### src/rtl/uart_tx_controller.sv
// uart_tx_controller: serialises start/data/even-parity/stop frames on
// baud-generator strobes and owns the generator's rate code.
module uart_tx_controller #(
  parameter int OVERSAMPLE = 16,
  parameter int DATA_BITS  = 8
) (
  input  logic                 clk,
  input  logic                 reset,
  input  logic                 sample_ENABLE,
  output logic [2:0]           baud_select,
  input  logic [2:0]           cfg_baud,
  input  logic                 cfg_wr,
  output logic                 cfg_ERROR,
  input  logic                 Tx_EN,
  input  logic                 Tx_WR,
  input  logic [DATA_BITS-1:0] Tx_DATA,
  output logic                 TxD,
  output logic                 Tx_BUSY,
  output logic                 Tx_DONE
);

  localparam int SW = $clog2(OVERSAMPLE);
  localparam int BW = $clog2(DATA_BITS);
  localparam logic [SW-1:0] S_LAST = SW'(OVERSAMPLE - 1);
  localparam logic [BW-1:0] B_LAST = BW'(DATA_BITS - 1);

  typedef enum logic [2:0] {
    IDLE,
    START,
    DATA,
    PARITY,
    STOP
  } state_e;

  state_e               state_q;
  logic [SW-1:0]        scnt_q;
  logic [BW-1:0]        bcnt_q;
  logic [DATA_BITS-1:0] shreg_q;
  logic                 par_q;
  logic                 prev_se_q;
  logic [2:0]           baud_q;
  logic                 txd_q;
  logic                 busy_q;
  logic                 done_q;
  logic                 cerr_q;

  logic strobe_d;
  logic bit_end_d;
  logic accept_d;
  logic abort_d;

  // Each level change of the generator output is one sample strobe.
  assign strobe_d  = sample_ENABLE ^ prev_se_q;
  assign bit_end_d = strobe_d && (scnt_q == S_LAST);
  assign accept_d  = Tx_WR && Tx_EN && !cfg_wr;
  assign abort_d   = (state_q != IDLE) && !Tx_EN;

  always_ff @(posedge clk) begin
    if (!reset) begin
      state_q   <= IDLE;
      scnt_q    <= '0;
      bcnt_q    <= '0;
      shreg_q   <= '0;
      par_q     <= 1'b0;
      prev_se_q <= 1'b0;
      baud_q    <= 3'b000;
      txd_q     <= 1'b1;
      busy_q    <= 1'b0;
      done_q    <= 1'b0;
      cerr_q    <= 1'b0;
    end else begin
      prev_se_q <= sample_ENABLE;
      done_q    <= 1'b0;
      cerr_q    <= 1'b0;
      if (cfg_wr) begin
        if (state_q == IDLE) baud_q <= cfg_baud;
        else                 cerr_q <= 1'b1;
      end
      if (abort_d) begin
        state_q <= IDLE;
        scnt_q  <= '0;
        bcnt_q  <= '0;
        txd_q   <= 1'b1;
        busy_q  <= 1'b0;
      end else begin
        if (strobe_d && state_q != IDLE) begin
          scnt_q <= bit_end_d ? '0 : scnt_q + SW'(1);
        end
        unique case (state_q)
          IDLE: begin
            txd_q  <= 1'b1;
            busy_q <= 1'b0;
            if (accept_d) begin
              state_q <= START;
              scnt_q  <= '0;
              shreg_q <= Tx_DATA;
              par_q   <= ^Tx_DATA;
              txd_q   <= 1'b0;
              busy_q  <= 1'b1;
            end
          end
          START: begin
            if (bit_end_d) begin
              state_q <= DATA;
              bcnt_q  <= '0;
              txd_q   <= shreg_q[0];
            end
          end
          DATA: begin
            if (bit_end_d) begin
              if (bcnt_q == B_LAST) begin
                state_q <= PARITY;
                txd_q   <= par_q;
              end else begin
                bcnt_q  <= bcnt_q + BW'(1);
                shreg_q <= shreg_q >> 1;
                txd_q   <= shreg_q[1];
              end
            end
          end
          PARITY: begin
            if (bit_end_d) begin
              state_q <= STOP;
              txd_q   <= 1'b1;
            end
          end
          STOP: begin
            if (bit_end_d) begin
              state_q <= IDLE;
              bcnt_q  <= '0;
              txd_q   <= 1'b1;
              busy_q  <= 1'b0;
              done_q  <= 1'b1;
            end
          end
          default: begin
            state_q <= IDLE;
            txd_q   <= 1'b1;
            busy_q  <= 1'b0;
          end
        endcase
      end
    end
  end

  assign baud_select = baud_q;
  assign cfg_ERROR   = cerr_q;
  assign TxD         = txd_q;
  assign Tx_BUSY     = busy_q;
  assign Tx_DONE     = done_q;

endmodule

### config.mk
export PLATFORM = asap7
export DESIGN_NAME = uart_tx_controller
export DESIGN_NICKNAME = d
export VERILOG_FILES = /design/src/rtl/uart_tx_controller.sv
export SDC_FILE = /design/constraint.sdc
export NUM_CORES = 1
export LEC_CHECK = 0
export ABC_AREA = 1
export BUFFER_PORTS_ARGS = -buffer_cell BUFx2_ASAP7_75t_R
export CORE_MARGIN = 0.5
export CORE_UTILIZATION = 40
export CORNER = WC
export DETAILED_ROUTE_END_ITERATION = 16
export SLEW_MARGIN = 0
export SYNTH_ARGS = -nofsm -noshare
export SYNTH_HDL_FRONTEND = slang
export SYNTH_SLANG_ARGS = --single-unit
### constraint.sdc
# times in ps, capacitances in fF
create_clock -name clk -period 470 [get_ports clk]
set_clock_uncertainty 10 [all_clocks]
set_input_delay 23.5 -clock clk [delete_from_list [all_inputs] [get_ports clk]]
set_output_delay 23.5 -clock clk [all_outputs]
set_load 5 [all_outputs]
Word level (Yosys, flattened, before mapping) --
Index checks and enable logic that the tools add are counted.
Word-level totals: bits in registers 27, output and inout port bits 7, logic and storage cells 87
Operators by class: add/subtract/negate cells 2, equality and inequality tests 15, mux-type cells 29, bitwise operators 5, reduce and logical (&&, ||, !) cells 25
Operators with widths (number):
- $mux 3 | 8
- $mux 8 | 3
- $mux 4 | 4
- $pmux 8 s2 | 1
- $pmux 3 s5 | 1
- $ne 2x2->1 const B | 7
- $mux 1 | 9
- $reduce_xor 8->1 | 1
- $eq 3x2->1 const B | 2
- $eq 3x3->1 const B | 2
- $pmux 3 s2 | 1
- $reduce_and 2->1 | 3
- $reduce_and 3->1 | 2
- $reduce_and 6->1 | 1
- $reduce_or 2->1 | 3
- $reduce_or 3->1 | 2
- $logic_and 1x1->1 | 5
- $reduce_and 5->1 | 1
- $add 4x1->4 const B | 1
- $eq 4x4->1 const B | 1
- $ne 2x1->1 const B | 2
- $not 1->1 | 4
- $pmux 1 s4 | 1
- $reduce_and 4->1 | 1
- other kinds (8) | 10

Logic depth before layout (Yosys ltp) --
Gate-level depths: netlist (run 1).
word-level depth 6, depth in mapped cells 9, depth with buffers taken out 8

Worst setup path before layout (run 1) --
OpenSTA, ideal clock, no wires.
path type register to register, start point reg state_q[2], end point reg txd_q (netlist: TxD), setup time 30.0 ps, arrival time 338.2 ps, data required time 430.0 ps, path slack 91.8 ps, cell stages (with the launch flop) 7, path buffers 0, clock period less this slack 378.2 ps, cell sequence DFFHQNx1 > NAND2x2 > OAI21x1 > NAND2x2 > INVx1 > OA21x2 > NAND2x2
On the way: cells in the longest elaborated chain, start to end 4, elaborated cells between the ends (all ways) 14, those cells by class 7 x eq/ne; 1 x mux; 6 x reduce/logical
RTL lines:
- start: declaration | line 35 | state_e state_q;
- start signal: assignment | line 60 | state_q <= IDLE;
- start signal: assignment | line 80 | state_q <= IDLE;
- start signal: assignment | line 94 | state_q <= START;
- $eq 3x3->1 / $eq 3x2->1 (equally long branches) | line 89 | unique case (state_q)
- $reduce_or 2->1 (no line)
- $ne 2x1->1 (no line)
- $reduce_and 3->1 (no line)
- end signal: assignment | line 106 | txd_q <= shreg_q[0];
- end signal: assignment | line 113 | txd_q <= par_q;
- end signal: assignment | line 117 | txd_q <= shreg_q[1];
- end: declaration | line 42 | logic txd_q;
Parallel ways exist; a longest one is shown, timed or not. A chain may end at the register's enable or synchronous reset.

Worst setup path after layout (run 1) --
start point reg state_q[0], end point reg txd_q (netlist: TxD)
The elaborated chain is that of the path after synthesis.

==> metrics.log, run 1 <==
INFO  metric timing.final.hold_violations = 0
INFO  metric floorplan.die.height = between 9 and 10 microns
INFO  metric grt_pass1_wl = around 730 microns
INFO  metric reg2reg_depth = 6
INFO  metric maxSlewHeadroom = 0.5182
INFO  metric worst_hold_path.endpoint = shreg_q[1]$_SDFFE_PN0P_
INFO  metric min_from = Tx_DATA[1]
INFO  metric first_pass_iters = 2
INFO  metric routedWlPerCell = 1.284 microns
INFO  metric hpwl = 316.1 microns
INFO  metric floorplan.initialDensity = 0.4068
INFO  metric detail_route.wirelength.m2 = 175 microns
INFO  metric num-nets-final = ~270
INFO  metric place_worst_setup_slack = a little over 60 ps
INFO  metric synth-async-reset-ratio = 0
INFO  metric cp.arrival = between 400 and 500 ps
INFO  metric min_path_type = input port to flip-flop
INFO  metric power_density = between 6000 and 7000 nW/um^2
INFO  metric cp-end-kind = flip-flop
INFO  metric ys_types = 27
INFO  metric fp.dieArea = 84.57 sq um
INFO  metric pin_count = 24
INFO  metric r2r_setup_slack = around 47 ps
INFO  metric internal-power = 0.0001181 W
INFO  metric clock_power_share = 0.198
INFO  metric insertion_delay = 79 ps
INFO  metric setup_viol = 0
INFO  metric synth.top_cell.area_share = 0.2930
INFO  metric drcViolationCount = 0
INFO  metric track_usage = 0.06524
INFO  metric clock_sink_count = 27
INFO  metric via_count_of_the_first_global_routing_pass = between 1500 and 2000
INFO  metric setup_total_negative_slack = 0 ps
INFO  metric switchingPower = between 0.00007 and 0.00008 W
INFO  metric number_of_instances_in_the_synthesized_netlist = approximately 210
INFO  metric p_comb_frac = 0.438
INFO  metric critical_path.max_fanout = 9
INFO  metric clk_root_buffer_cell = BUFx2_ASAP7_75t_R
INFO  metric power.switching_fraction = 0.3943
INFO  metric fmax = roughly 2400 MHz
INFO  metric htree_levels = 1
INFO  metric share_seq_of_total_power = 0.363
INFO  metric buffer_ports.inserted = 23
INFO  metric ys_seq_elements = 27
INFO  metric post-layout-total-power = about 0.00020 W
INFO  metric worstPathRequired = approximately 520 ps
INFO  metric power_leakage = 356.0 nW
INFO  metric route.m3.wl = between 200 and 250 microns
INFO  metric final_hold_slack = roughly 3.8 ps
INFO  metric cts_tree = done
INFO  metric first_iter_violations = 49
INFO  metric synth_sequential_area_ratio = 0.2930
INFO  metric yosysMostFrequentCell = INVx1_ASAP7_75t_R
INFO  metric reg2reg_from = state_q[0]$_SDFFE_PP0P_
INFO  metric cts_inserted_buffers = 3
INFO  metric dr_total_vias = around 1700
INFO  metric synth_common_cells = 33 x INVx1_ASAP7_75t_R, 27 x DFFHQNx1_ASAP7_75t_R, 24 x OAI21x1_ASAP7_75t_R, 22 x NAND2x1_ASAP7_75t_R, 18 x AOI21x1_ASAP7_75t_R
INFO  metric die-width = 9.196 microns
INFO  metric cap_violations = 0
INFO  metric timing.rr.end = TxD$_SDFFE_PP1P_
INFO  metric tightest_slew = 154.2 ps
INFO  metric rows = 30
INFO  metric final_cell_count_no_fill = about 310
INFO  metric run_status = finished, final reports clean
INFO  metric cts.path.max_buffers = 2
INFO  metric num-fill-cells = just under 400
INFO  metric synth_area = around 27 sq um
INFO  metric areaGrowthSynthToFinish = 17.20%
INFO  metric dp_cells = a little under 300
INFO  metric routed_wl = 402 microns
INFO  metric top_ff_cell_synth = DFFHQNx1_ASAP7_75t_R
INFO  metric start_kind = flip-flop
INFO  metric place.gp.congestion = 0.5299
INFO  metric drv_slew = 0
INFO  metric vias_per_cell = around 5.5
INFO  metric wl_m4 = 12 microns
INFO  metric floorplan.core_area = around 66 sq um
INFO  metric syn_avg_cell_area = 0.1268 sq um
INFO  metric final.period_utilization = 0.8989
INFO  metric grt_max_degree = 17
INFO  metric number_of_routed_nets_with_antenna_violations = 0
INFO  metric synthesis.nets = approximately 230
INFO  metric cts.clk_slew.worst_paths = 79 ps
INFO  metric post_route_cells_drive_above_1_share = 0.3478
INFO  metric final_critical_path_setup_slack = 47.50 ps
INFO  metric post-cts-setup-buffer-count = 0
INFO  metric worst-setup-path-type = flip-flop to flip-flop
INFO  metric yosysWarningCount = 1
INFO  metric min_path_cells = 5
INFO  metric rsz0062_at_grt = no
INFO  metric max-vdd-ir-drop = between 1.5 and 2 mV
INFO  metric netlist_top_cells_area = DFFHQNx1_ASAP7_75t_R 29%, OAI21x1_ASAP7_75t_R 10%, AOI21x1_ASAP7_75t_R 7.8%, NAND2x1_ASAP7_75t_R 7.2%, NAND3x1_ASAP7_75t_R 7.2%
INFO  metric timing.final.crit_period = between 400 and 500 ps
INFO  metric netlist.top_cell.by_area = DFFHQNx1_ASAP7_75t_R
INFO  metric diodes = 0
INFO  metric globalRouteOverflowTotal = 0
[through the flow]
stage                     utilization  cell area, sq um
after floorplan                     -             26.87
after global placement         0.4448             29.38
after detailed placement       0.4448             29.38
after CTS                      0.4768             31.49
after global routing           0.4768             31.49
final                          0.4768             31.49
[power groups by stage]
| stage | registers (W) | logic, W | clock network [W] |
|---|---|---|---|
| CTS | 0.0000713 | 0.0000865 | 0.0000398 |
| global placement | 0.0000734 | 0.0000830 | 0 |
| global route | 0.0000718 | 0.0000905 | 0.0000409 |
| floorplan | 0.0000706 | 0.0000799 | 0 |
| detailed placement | 0.0000735 | 0.0000833 | 0 |
| finish | 0.0000711 | 0.0000857 | 0.0000388 |
[cell type report]
cell class	instances	area (sq um)	share of cell area
multi-input combinational	138	15.98	0.5074
sequential	27	7.873	0.2500
timing repair buffer	45	3.295	0.1046
inverter	39	1.939	0.06157
tap	60	1.750	0.05556
clock buffer	4	0.6561	0.02083
[cells in the final DEF, fill, tap and decap left out]
cell type,instances
BUFx24_ASAP7_75t_R,1
XOR2x2_ASAP7_75t_R,9
OA21x2_ASAP7_75t_R,4
AND3x1_ASAP7_75t_R,3
INVx6_ASAP7_75t_R,1
AO21x1_ASAP7_75t_R,6
OAI21x1_ASAP7_75t_R,24
NAND2x2_ASAP7_75t_R,4
BUFx2_ASAP7_75t_R,47
BUFx3_ASAP7_75t_R,1
NAND2x1_ASAP7_75t_R,22
NAND3x1_ASAP7_75t_R,12
AOI21x1_ASAP7_75t_R,18
XNOR2x2_ASAP7_75t_R,1
INVx1_ASAP7_75t_R,33
INVx2_ASAP7_75t_R,4
OR3x1_ASAP7_75t_R,1
NOR3x1_ASAP7_75t_R,1
NOR2x2_ASAP7_75t_R,7
DFFHQNx1_ASAP7_75t_R,27
OA211x2_ASAP7_75t_R,3
NOR2x1_ASAP7_75t_R,17
INVx8_ASAP7_75t_R,1
AND2x2_ASAP7_75t_R,4
AND4x1_ASAP7_75t_R,1
NAND3x2_ASAP7_75t_R,1
[worst max-delay path, stage by stage, from the launching register on]
cell and delay (ps):
DFFHQNx1_ASAP7_75t_R 143, NAND2x2_ASAP7_75t_R 53, OAI21x1_ASAP7_75t_R 37, NAND2x2_ASAP7_75t_R 55, INVx1_ASAP7_75t_R 42, OA21x2_ASAP7_75t_R 41
NAND2x2_ASAP7_75t_R 16
[worst max path at each step]
stage | startpoint | cells past startpoint | endpoint
after floorplan | state_q[2]$_SDFFE_PP0P_ | 6 | TxD$_SDFFE_PP1P_
after CTS | state_q[0]$_SDFFE_PP0P_ | 6 | TxD$_SDFFE_PP1P_
after detailed placement | state_q[0]$_SDFFE_PP0P_ | 6 | TxD$_SDFFE_PP1P_
after global routing | state_q[0]$_SDFFE_PP0P_ | 7 | shreg_q[0]$_SDFFE_PN0P_
final | state_q[0]$_SDFFE_PP0P_ | 6 | TxD$_SDFFE_PP1P_
after global placement | state_q[2]$_SDFFE_PP0P_ | 6 | TxD$_SDFFE_PP1P_
[cell families (layout without fill, tap and decap cells)]
logic type | after synthesis | in the layout | synth area share
AOI/OAI and AO/OA | 55 | 55 | 0.2301
xor gates and xnor gates | 10 | 10 | 0.05969
buffers and inverters | 47 | 88 | 0.1123
DFF | 27 | 27 | 0.2930
and+or+nand+nor | 73 | 73 | 0.3049
[what timing repair did]
action,CTS,global route
endpoints found under the hold margin,10,0
hold buffers,20,0
endpoints found under the setup margin,0,0
resized for setup,0,0
[routing by layer]
layer	global-route usage	vias to the layer above	part of all wire
M7	0	-	0
M6	0	0	0
M5	0.01490	0	0.022
M4	0.01288	16	0.030
M3	0.1336	44	0.51
M2	0.1544	920	0.44
M1	-	747	-
[flip-flops by register name (all words and copies together), names as in the netlist]
name and cells:
baud_select 3, Tx_DONE 1, Tx_BUSY 1, TxD 1, cfg_ERROR 1, prev_se_q 1
bcnt_q 3, scnt_q 4, state_q 3, shreg_q 8, par_q 1
Power figures use the tool's default switching activity.
==> inputs of run 2 (changes only) <==
--- a/config.mk
+++ b/config.mk
@@ -11,6 +11,7 @@
 export CORE_UTILIZATION = 40
 export CORNER = WC
 export DETAILED_ROUTE_END_ITERATION = 16
+export REMOVE_ABC_BUFFERS = 1
 export SLEW_MARGIN = 0
 export SYNTH_ARGS = -nofsm -noshare
 export SYNTH_HDL_FRONTEND = slang
==> metrics.log, run 2 (synthesis gave the netlist of run 1 again) <==
INFO  metric setup_viol = 0 (unchanged)
INFO  metric drcViolationCount = 0 (unchanged)
INFO  metric cts_tree = done (unchanged)
INFO  metric critical_path.max_fanout = 6 (was 9)
INFO  metric floorplan.initialDensity = 0.4068 (unchanged)
INFO  metric dr_total_vias = 1654 (was 1727)
INFO  metric grt_max_degree = 15 (was 17)
INFO  metric largest_registers = shreg_q (8), scnt_q (4) (unchanged)
INFO  metric internal-power = 0.0001023 W (was 0.0001181 W)
INFO  metric layout_commonest_cell = BUFx2_ASAP7_75t_R (unchanged)
INFO  metric final.period_utilization = 0.9035 (was 0.8989)
INFO  metric routed_wl = 387 microns (was 402 microns)
INFO  metric cp.arrival = 478 ps (was 468 ps)
INFO  metric place_worst_setup_slack = 50.61 ps (was 62.14 ps)
INFO  metric pin_count = 24 (unchanged)
INFO  metric post-cts-setup-buffer-count = 0 (unchanged)
INFO  metric clock_power_share = 0.126 (was 0.198)
INFO  metric vias_per_cell = 5.335 (was 5.518)
INFO  metric share_seq_of_total_power = 0.401 (was 0.363)
INFO  metric clk_root_buffer_cell = BUFx2_ASAP7_75t_R (unchanged)
INFO  metric final_critical_path_setup_slack = 45.36 ps (was 47.50 ps)
INFO  metric finish.instance_area = 30.90 sq um (was 31.49 sq um)
INFO  metric worst-setup-path-type = flip-flop to flip-flop (unchanged)
INFO  metric worstPathRequired = 524 ps (was 516 ps)
INFO  metric number_of_routed_nets_with_antenna_violations = 0 (unchanged)
INFO  metric first_pass_iters = 2 (unchanged)
INFO  metric cap_violations = 0 (unchanged)
INFO  metric power.switching_fraction = 0.4229 (was 0.3943)
INFO  metric cp-end-kind = flip-flop (unchanged)
INFO  metric rsz0062_at_grt = no (unchanged)
INFO  metric layout.core_utilization = 0.4678 (was 0.4768)
INFO  metric max-vdd-ir-drop = 1.345 mV (was 1.555 mV)
INFO  metric cts.path.max_buffers = 2 (unchanged)
INFO  metric start_kind = flip-flop (unchanged)
INFO  metric insertion_delay = 77 ps (was 79 ps)
INFO  metric cts_inserted_buffers = 3 (unchanged)
INFO  metric min_path_type = input port to flip-flop (unchanged)
INFO  metric switchingPower = 0.00007521 W (was 0.00007714 W)
INFO  metric drv_slew = 0 (unchanged)
INFO  metric areaGrowthSynthToFinish = 14.98% (was 17.20%)
INFO  metric setup_total_negative_slack = 0 ps (unchanged)
INFO  metric power_density = 5756 nW/um^2 (was 6212 nW/um^2)
INFO  metric postPlaceCellArea = 29.51 sq um (was 29.38 sq um)
INFO  metric buffer_ports.inserted = 23 (unchanged)
INFO  metric rows = 30 (unchanged)
INFO  metric run_status = finished, final reports clean (unchanged)
INFO  metric first_iter_violations = 4 (was 49)
INFO  metric fp.dieArea = 84.57 sq um (unchanged)
INFO  metric routedWlPerCell = 1.248 microns (was 1.284 microns)
INFO  metric p_comb_frac = 0.473 (was 0.438)
INFO  metric maxSlewHeadroom = 0.5157 (was 0.5182)
INFO  metric floorplan.die.height = 9.196 microns (unchanged)
INFO  metric timing.critical_path.slowest_stage_cell = DFFHQNx1_ASAP7_75t_R (unchanged)
INFO  metric globalRouteOverflowTotal = 0 (unchanged)
INFO  metric clock_sink_count = 27 (unchanged)
INFO  metric track_usage = 0.06070 (was 0.06524)
INFO  metric largest-register = shreg_q (unchanged)
INFO  metric crit_path_max_incr_delay = 137 ps (was 143 ps)
INFO  metric die-width = 9.196 microns (unchanged)
INFO  metric post_route_cells_drive_above_1_share = 0.3400 (was 0.3478)
INFO  metric critical_path.cell_chain = BUFx2, NAND2x1, NOR2x1, AOI21x1, NOR2x2, NAND2x1, OAI21x1, NOR2x1 (was NAND2x2, OAI21x1, NAND2x2, INVx1, OA21x2, NAND2x2)
INFO  metric diodes = 0 (unchanged)
INFO  metric num-nets-final = 268 (was 271)
INFO  metric grt_pass1_wl = 679 microns (was 730 microns)
INFO  metric critical_path.top_delay_family = simple AND/OR/NAND/NOR gates (was flip-flops)
INFO  metric power_leakage = 342.5 nW (was 356.0 nW)
INFO  metric floorplan.core_area = 66.05 sq um (unchanged)
INFO  metric tightest_slew = 155.0 ps (was 154.2 ps)
INFO  metric largest_reg_flops = 8 (unchanged)
INFO  metric critPathBufInv = 1 (unchanged)
INFO  metric hpwl = 303.5 microns (was 316.1 microns)
INFO  metric fmax = 2355 MHz (was 2367 MHz)
INFO  metric place.gp.congestion = 0.4945 (was 0.5299)
INFO  metric r2r_setup_slack = 45 ps (was 47 ps)
INFO  metric layout_common_cells = 46 x BUFx2_ASAP7_75t_R, 33 x INVx1_ASAP7_75t_R, 27 x DFFHQNx1_ASAP7_75t_R (was 47 x BUFx2_ASAP7_75t_R, 33 x INVx1_ASAP7_75t_R, 27 x DFFHQNx1_ASAP7_75t_R)
INFO  metric htree_levels = 1 (unchanged)
INFO  metric timing.final.hold_violations = 0 (unchanged)
INFO  metric timing.final.crit_period = 424.6 ps (was 422.5 ps)
INFO  metric cts.clk_slew.worst_paths = 71 ps (was 79 ps)
INFO  metric via_count_of_the_first_global_routing_pass = 1684 (was 1763)
==> run 2: worst reg2reg max path, stage by stage, from the launching register on <==
cell                  delay, ps
DFFHQNx1_ASAP7_75t_R        137
BUFx2_ASAP7_75t_R            59
NAND2x1_ASAP7_75t_R          23
NOR2x1_ASAP7_75t_R           42
AOI21x1_ASAP7_75t_R          43
NOR2x2_ASAP7_75t_R           37
NAND2x1_ASAP7_75t_R          25
OAI21x1_ASAP7_75t_R          18
NOR2x1_ASAP7_75t_R           17
==> run 2: cell type report <==
| type | count | area [sq um] |
|---|---|---|
| fillers | 346 | 35.15 |
| inverters | 39 | 1.939 |
| flip-flops and latches | 27 | 7.873 |
| well taps | 60 | 1.750 |
| repair buffers | 42 | 3.062 |
| multi-input cells | 138 | 15.98 |
| clock buffers | 4 | 0.2916 |
==> run 2: metrics by stage <==
| stage | cells | power (W) | hold WS, ps |
|---|---|---|---|
| 2_1_floorplan | 204 | 0.0001442 | 17.38 |
| 3_3_place_gp | 291 | 0.0001566 | 51.94 |
| 3_5_place_dp | 291 | 0.0001565 | 52.01 |
| 4_1_cts | 310 | 0.0001798 | 0.9316 |
| 5_1_grt | 310 | 0.0001855 | 0.4592 |
| 6_report | 310 | 0.0001778 | 5.752 |
==> run 2: layer usage <==
| metal | wire length [microns] | up-vias | global-route usage | share of wire |
|---|---|---|---|---|
| M1 | - | 741 | - | - |
| M2 | 167 | 854 | 0.1327 | 0.43 |
| M3 | 193 | 45 | 0.1284 | 0.50 |
| M4 | 18 | 14 | 0.02194 | 0.047 |
| M5 | 8 | 0 | 0.009935 | 0.021 |
| M6 | 0 | 0 | 0 | 0 |
| M7 | 0 | - | 0 | 0 |
==> run 2: final timing paths <==
check,from,end,cells past startpoint
max,state_q[1]$_SDFFE_PP0P_,bcnt_q[0]$_SDFFE_PP0P_,8
min,Tx_DATA[4],shreg_q[4]$_SDFFE_PN0P_,5
max reg2reg,state_q[1]$_SDFFE_PP0P_,bcnt_q[0]$_SDFFE_PP0P_,8
min reg2reg,shreg_q[0]$_SDFFE_PN0P_,shreg_q[0]$_SDFFE_PN0P_,3
==> run 2: power groups by stage <==
stage	Sequential, W	Clock [W]	Combinational [W]
detailed placement	0.0000737	0	0.0000829
finish	0.0000713	0.0000225	0.0000841
global route	0.0000720	0.0000248	0.0000887
floorplan	0.0000732	0	0.0000710
global placement	0.0000737	0	0.0000829
CTS	0.0000714	0.0000235	0.0000849
==> run 2: what timing repair did <==
action	in CTS	in global routing
hold buffers	15	0
hold endpoints to repair	10	0
resized for setup	0	0
==> inputs of run 3 (changes only) <==
--- a/config.mk
+++ b/config.mk
@@ -7,10 +7,13 @@
 export LEC_CHECK = 0
 export ABC_AREA = 1
 export BUFFER_PORTS_ARGS = -buffer_cell BUFx2_ASAP7_75t_R
+export CELL_PAD_IN_SITES_DETAIL_PLACEMENT = 0
+export CELL_PAD_IN_SITES_GLOBAL_PLACEMENT = 2
 export CORE_MARGIN = 0.5
-export CORE_UTILIZATION = 40
+export CORE_UTILIZATION = 38
 export CORNER = WC
 export DETAILED_ROUTE_END_ITERATION = 16
+export PLACE_DENSITY_LB_ADDON = 0.1
 export REMOVE_ABC_BUFFERS = 1
 export SLEW_MARGIN = 0
 export SYNTH_ARGS = -nofsm -noshare
==> metrics.log, run 3 (synthesis gave the netlist of run 1 again) <==
INFO  metric reg2reg_from = state_q[1]$_SDFFE_PP0P_ (unchanged)
INFO  metric final.period_utilization = 0.8943 (was 0.9035)
INFO  metric seq_area = 7.873 sq um (unchanged)
INFO  metric globalRouteOverflowTotal = 0 (unchanged)
INFO  metric timing.critical_path.slowest_stage_cell = DFFHQNx1_ASAP7_75t_R (unchanged)
INFO  metric run_status = finished, final reports clean (unchanged)
INFO  metric routed_wl = 420 microns (was 387 microns)
INFO  metric largest_registers = shreg_q (8), scnt_q (4) (unchanged)
INFO  metric tightest_slew = 157.8 ps (was 155.0 ps)
INFO  metric place.gp.congestion = 0.4850 (was 0.4945)
INFO  metric num-nets-final = 272 (was 268)
INFO  metric areaGrowthSynthToFinish = 16.60% (was 14.98%)
INFO  metric post-cts-setup-buffer-count = 0 (unchanged)
INFO  metric track_usage = 0.06531 (was 0.06070)
INFO  metric worst_setup_path_startpoint = state_q[1]$_SDFFE_PP0P_ (unchanged)
INFO  metric routedWlPerCell = 1.338 microns (was 1.248 microns)
INFO  metric number_of_routed_nets_with_antenna_violations = 0 (unchanged)
INFO  metric maxSlewHeadroom = 0.5070 (was 0.5157)
INFO  metric power_leakage = 350.7 nW (was 342.5 nW)
INFO  metric floorplan.initialDensity = 0.3989 (was 0.4068)
INFO  metric min_from = Tx_DATA[6] (was Tx_DATA[4])
INFO  metric worst-setup-path-type = flip-flop to flip-flop (unchanged)
INFO  metric timing.final.crit_period = 420.3 ps (was 424.6 ps)
INFO  metric worstPathRequired = 517 ps (was 524 ps)
INFO  metric critical_path.cell_chain = INVx8, NAND3x2, BUFx3, NAND2x1, OAI21x1, NAND3x1, AOI21x1 (was BUFx2, NAND2x1, NOR2x1, AOI21x1, NOR2x2, NAND2x1, OAI21x1, NOR2x1)
INFO  metric clk_root_buffer_cell = BUFx2_ASAP7_75t_R (unchanged)
INFO  metric floorplan.core_area = 67.36 sq um (was 66.05 sq um)
INFO  metric fmax = 2379 MHz (was 2355 MHz)
INFO  metric rsz0062_at_grt = no (unchanged)
INFO  metric hpwl = 333.2 microns (was 303.5 microns)
INFO  metric power_density = 5929 nW/um^2 (was 5756 nW/um^2)
INFO  metric layout_common_cells = 48 x BUFx2_ASAP7_75t_R, 33 x INVx1_ASAP7_75t_R, 27 x DFFHQNx1_ASAP7_75t_R (was 46 x BUFx2_ASAP7_75t_R, 33 x INVx1_ASAP7_75t_R, 27 x DFFHQNx1_ASAP7_75t_R)
INFO  metric first_pass_iters = 2 (unchanged)
INFO  metric cp-end-kind = flip-flop (unchanged)
INFO  metric cts_inserted_buffers = 3 (unchanged)
INFO  metric largest_reg_flops = 8 (unchanged)
INFO  metric diodes = 0 (unchanged)
INFO  metric place_worst_setup_slack = 58.22 ps (was 50.61 ps)
INFO  metric drcViolationCount = 0 (unchanged)
INFO  metric min_path_type = input port to flip-flop (unchanged)
INFO  metric first_iter_violations = 36 (was 4)
INFO  metric num-fill-cells = 346 (unchanged)
INFO  metric critPathBufInv = 2 (was 1)
INFO  metric cts.clk_slew.worst_paths = 76 ps (was 71 ps)
INFO  metric critical_path.max_fanout = 17 (was 6)
INFO  metric max-vdd-ir-drop = 1.491 mV (was 1.345 mV)
INFO  metric cp.arrival = 467 ps (was 478 ps)
INFO  metric final_hold_slack = 2.137 ps (was 5.752 ps)
INFO  metric layout_commonest_cell = BUFx2_ASAP7_75t_R (unchanged)
INFO  metric setup_viol = 0 (unchanged)
INFO  metric start_kind = flip-flop (unchanged)
INFO  metric grt_pass1_wl = 744 microns (was 679 microns)
INFO  metric fp.dieArea = 88.53 sq um (was 84.57 sq um)
INFO  metric vias_per_cell = 5.417 (was 5.335)
INFO  metric clock_sink_count = 27 (unchanged)
INFO  metric cap_violations = 0 (unchanged)
INFO  metric buffer_ports.inserted = 23 (unchanged)
INFO  metric final_critical_path_setup_slack = 49.68 ps (was 45.36 ps)
INFO  metric drv_slew = 0 (unchanged)
INFO  metric critical_path.top_delay_family = flip-flops (was simple AND/OR/NAND/NOR gates)
INFO  metric via_count_of_the_first_global_routing_pass = 1760 (was 1684)
INFO  metric post_route_cells_drive_above_1_share = 0.3504 (was 0.3400)
INFO  metric insertion_delay = 78 ps (was 77 ps)
INFO  metric post-layout-total-power = 0.0001858 W (was 0.0001778 W)
INFO  metric cts_tree = done (unchanged)
INFO  metric pin_count = 24 (unchanged)
INFO  metric largest-register = shreg_q (unchanged)
INFO  metric cts.path.max_buffers = 2 (unchanged)
INFO  metric htree_levels = 1 (unchanged)
INFO  metric dr_total_vias = 1701 (was 1654)
INFO  metric setup_total_negative_slack = 0 ps (unchanged)
INFO  metric timing.final.hold_violations = 0 (unchanged)
INFO  metric rows = 30 (unchanged)
INFO  metric multiInputGateArea = 15.98 sq um (unchanged)
INFO  metric die-width = 9.409 microns (was 9.196 microns)
INFO  metric grt_max_degree = 18 (was 15)
INFO  metric crit_path_max_incr_delay = 150 ps (was 137 ps)
INFO  metric floorplan.die.height = 9.409 microns (was 9.196 microns)
[run 3: changes by cell type in the layout (fill, tap and decap cells not counted)]
cell,delta
BUFx2_ASAP7_75t_R,+2
BUFx3_ASAP7_75t_R,+1
BUFx10_ASAP7_75t_R,+1
[run 3: what timing repair did]
item / CTS / global route
gates resized for setup: 0 / 0
endpoints found under the setup margin: 0 / 0
endpoints found under the hold margin: 10 / 1
hold buffers: 20 / 1
[run 3: layout make-up]
type,instances,area share
Inverter,39,0.06189
Timing Repair Buffer,46,0.1075
Tap cell,60,0.05584
Clock buffer,4,0.01349
Multi-Input combinational cell,138,0.5100
Sequential cell,27,0.2513
[run 3: path summary, 6_finish.rpt]
kind	to	slack, ps	depth (start not counted)
max reg2reg	shreg_q[1]$_SDFFE_PN0P_	50	7
min reg2reg	shreg_q[0]$_SDFFE_PN0P_	83	3
min	shreg_q[6]$_SDFFE_PN0P_	2	5
max	shreg_q[1]$_SDFFE_PN0P_	50	7
[run 3: metal layers]
layer  global-route usage  routed length, microns  share of wire  up-vias
M7                      0                       0              0        -
M6                      0                       0              0        0
M5                0.01603                       8          0.019        0
M4                0.01307                      16          0.038       11
M3                 0.1332                     205           0.49       41
M2                 0.1530                     189           0.45      900
M1                      -                       -              -      749
[run 3: worst register-to-register path, stage by stage, from the launching register on]
cell	delay, ps
DFFHQNx1_ASAP7_75t_R	150
INVx8_ASAP7_75t_R	35
NAND3x2_ASAP7_75t_R	39
BUFx3_ASAP7_75t_R	75
NAND2x1_ASAP7_75t_R	32
OAI21x1_ASAP7_75t_R	18
NAND3x1_ASAP7_75t_R	22
AOI21x1_ASAP7_75t_R	21
[run 3: stage by stage]
stage / area, sq um / utilization / instances
final: 31.33 / 0.4652 / 314
after global routing: 31.33 / 0.4652 / 314
after CTS: 31.26 / 0.4641 / 313
after detailed placement: 29.38 / 0.4361 / 289
after global placement: 29.38 / 0.4361 / 289
after floorplan: 25.79 / - / 204
[run 3: where the power goes]
group	total [W]	switching [W]	internal, W	leakage, nW
clock	0.0000287	0.0000164	0.0000122	7.07
sequential	0.0000716	0.00000689	0.0000646	71.0
combinational	0.0000855	0.0000534	0.0000318	273
total	0.000186	0.0000768	0.000109	351
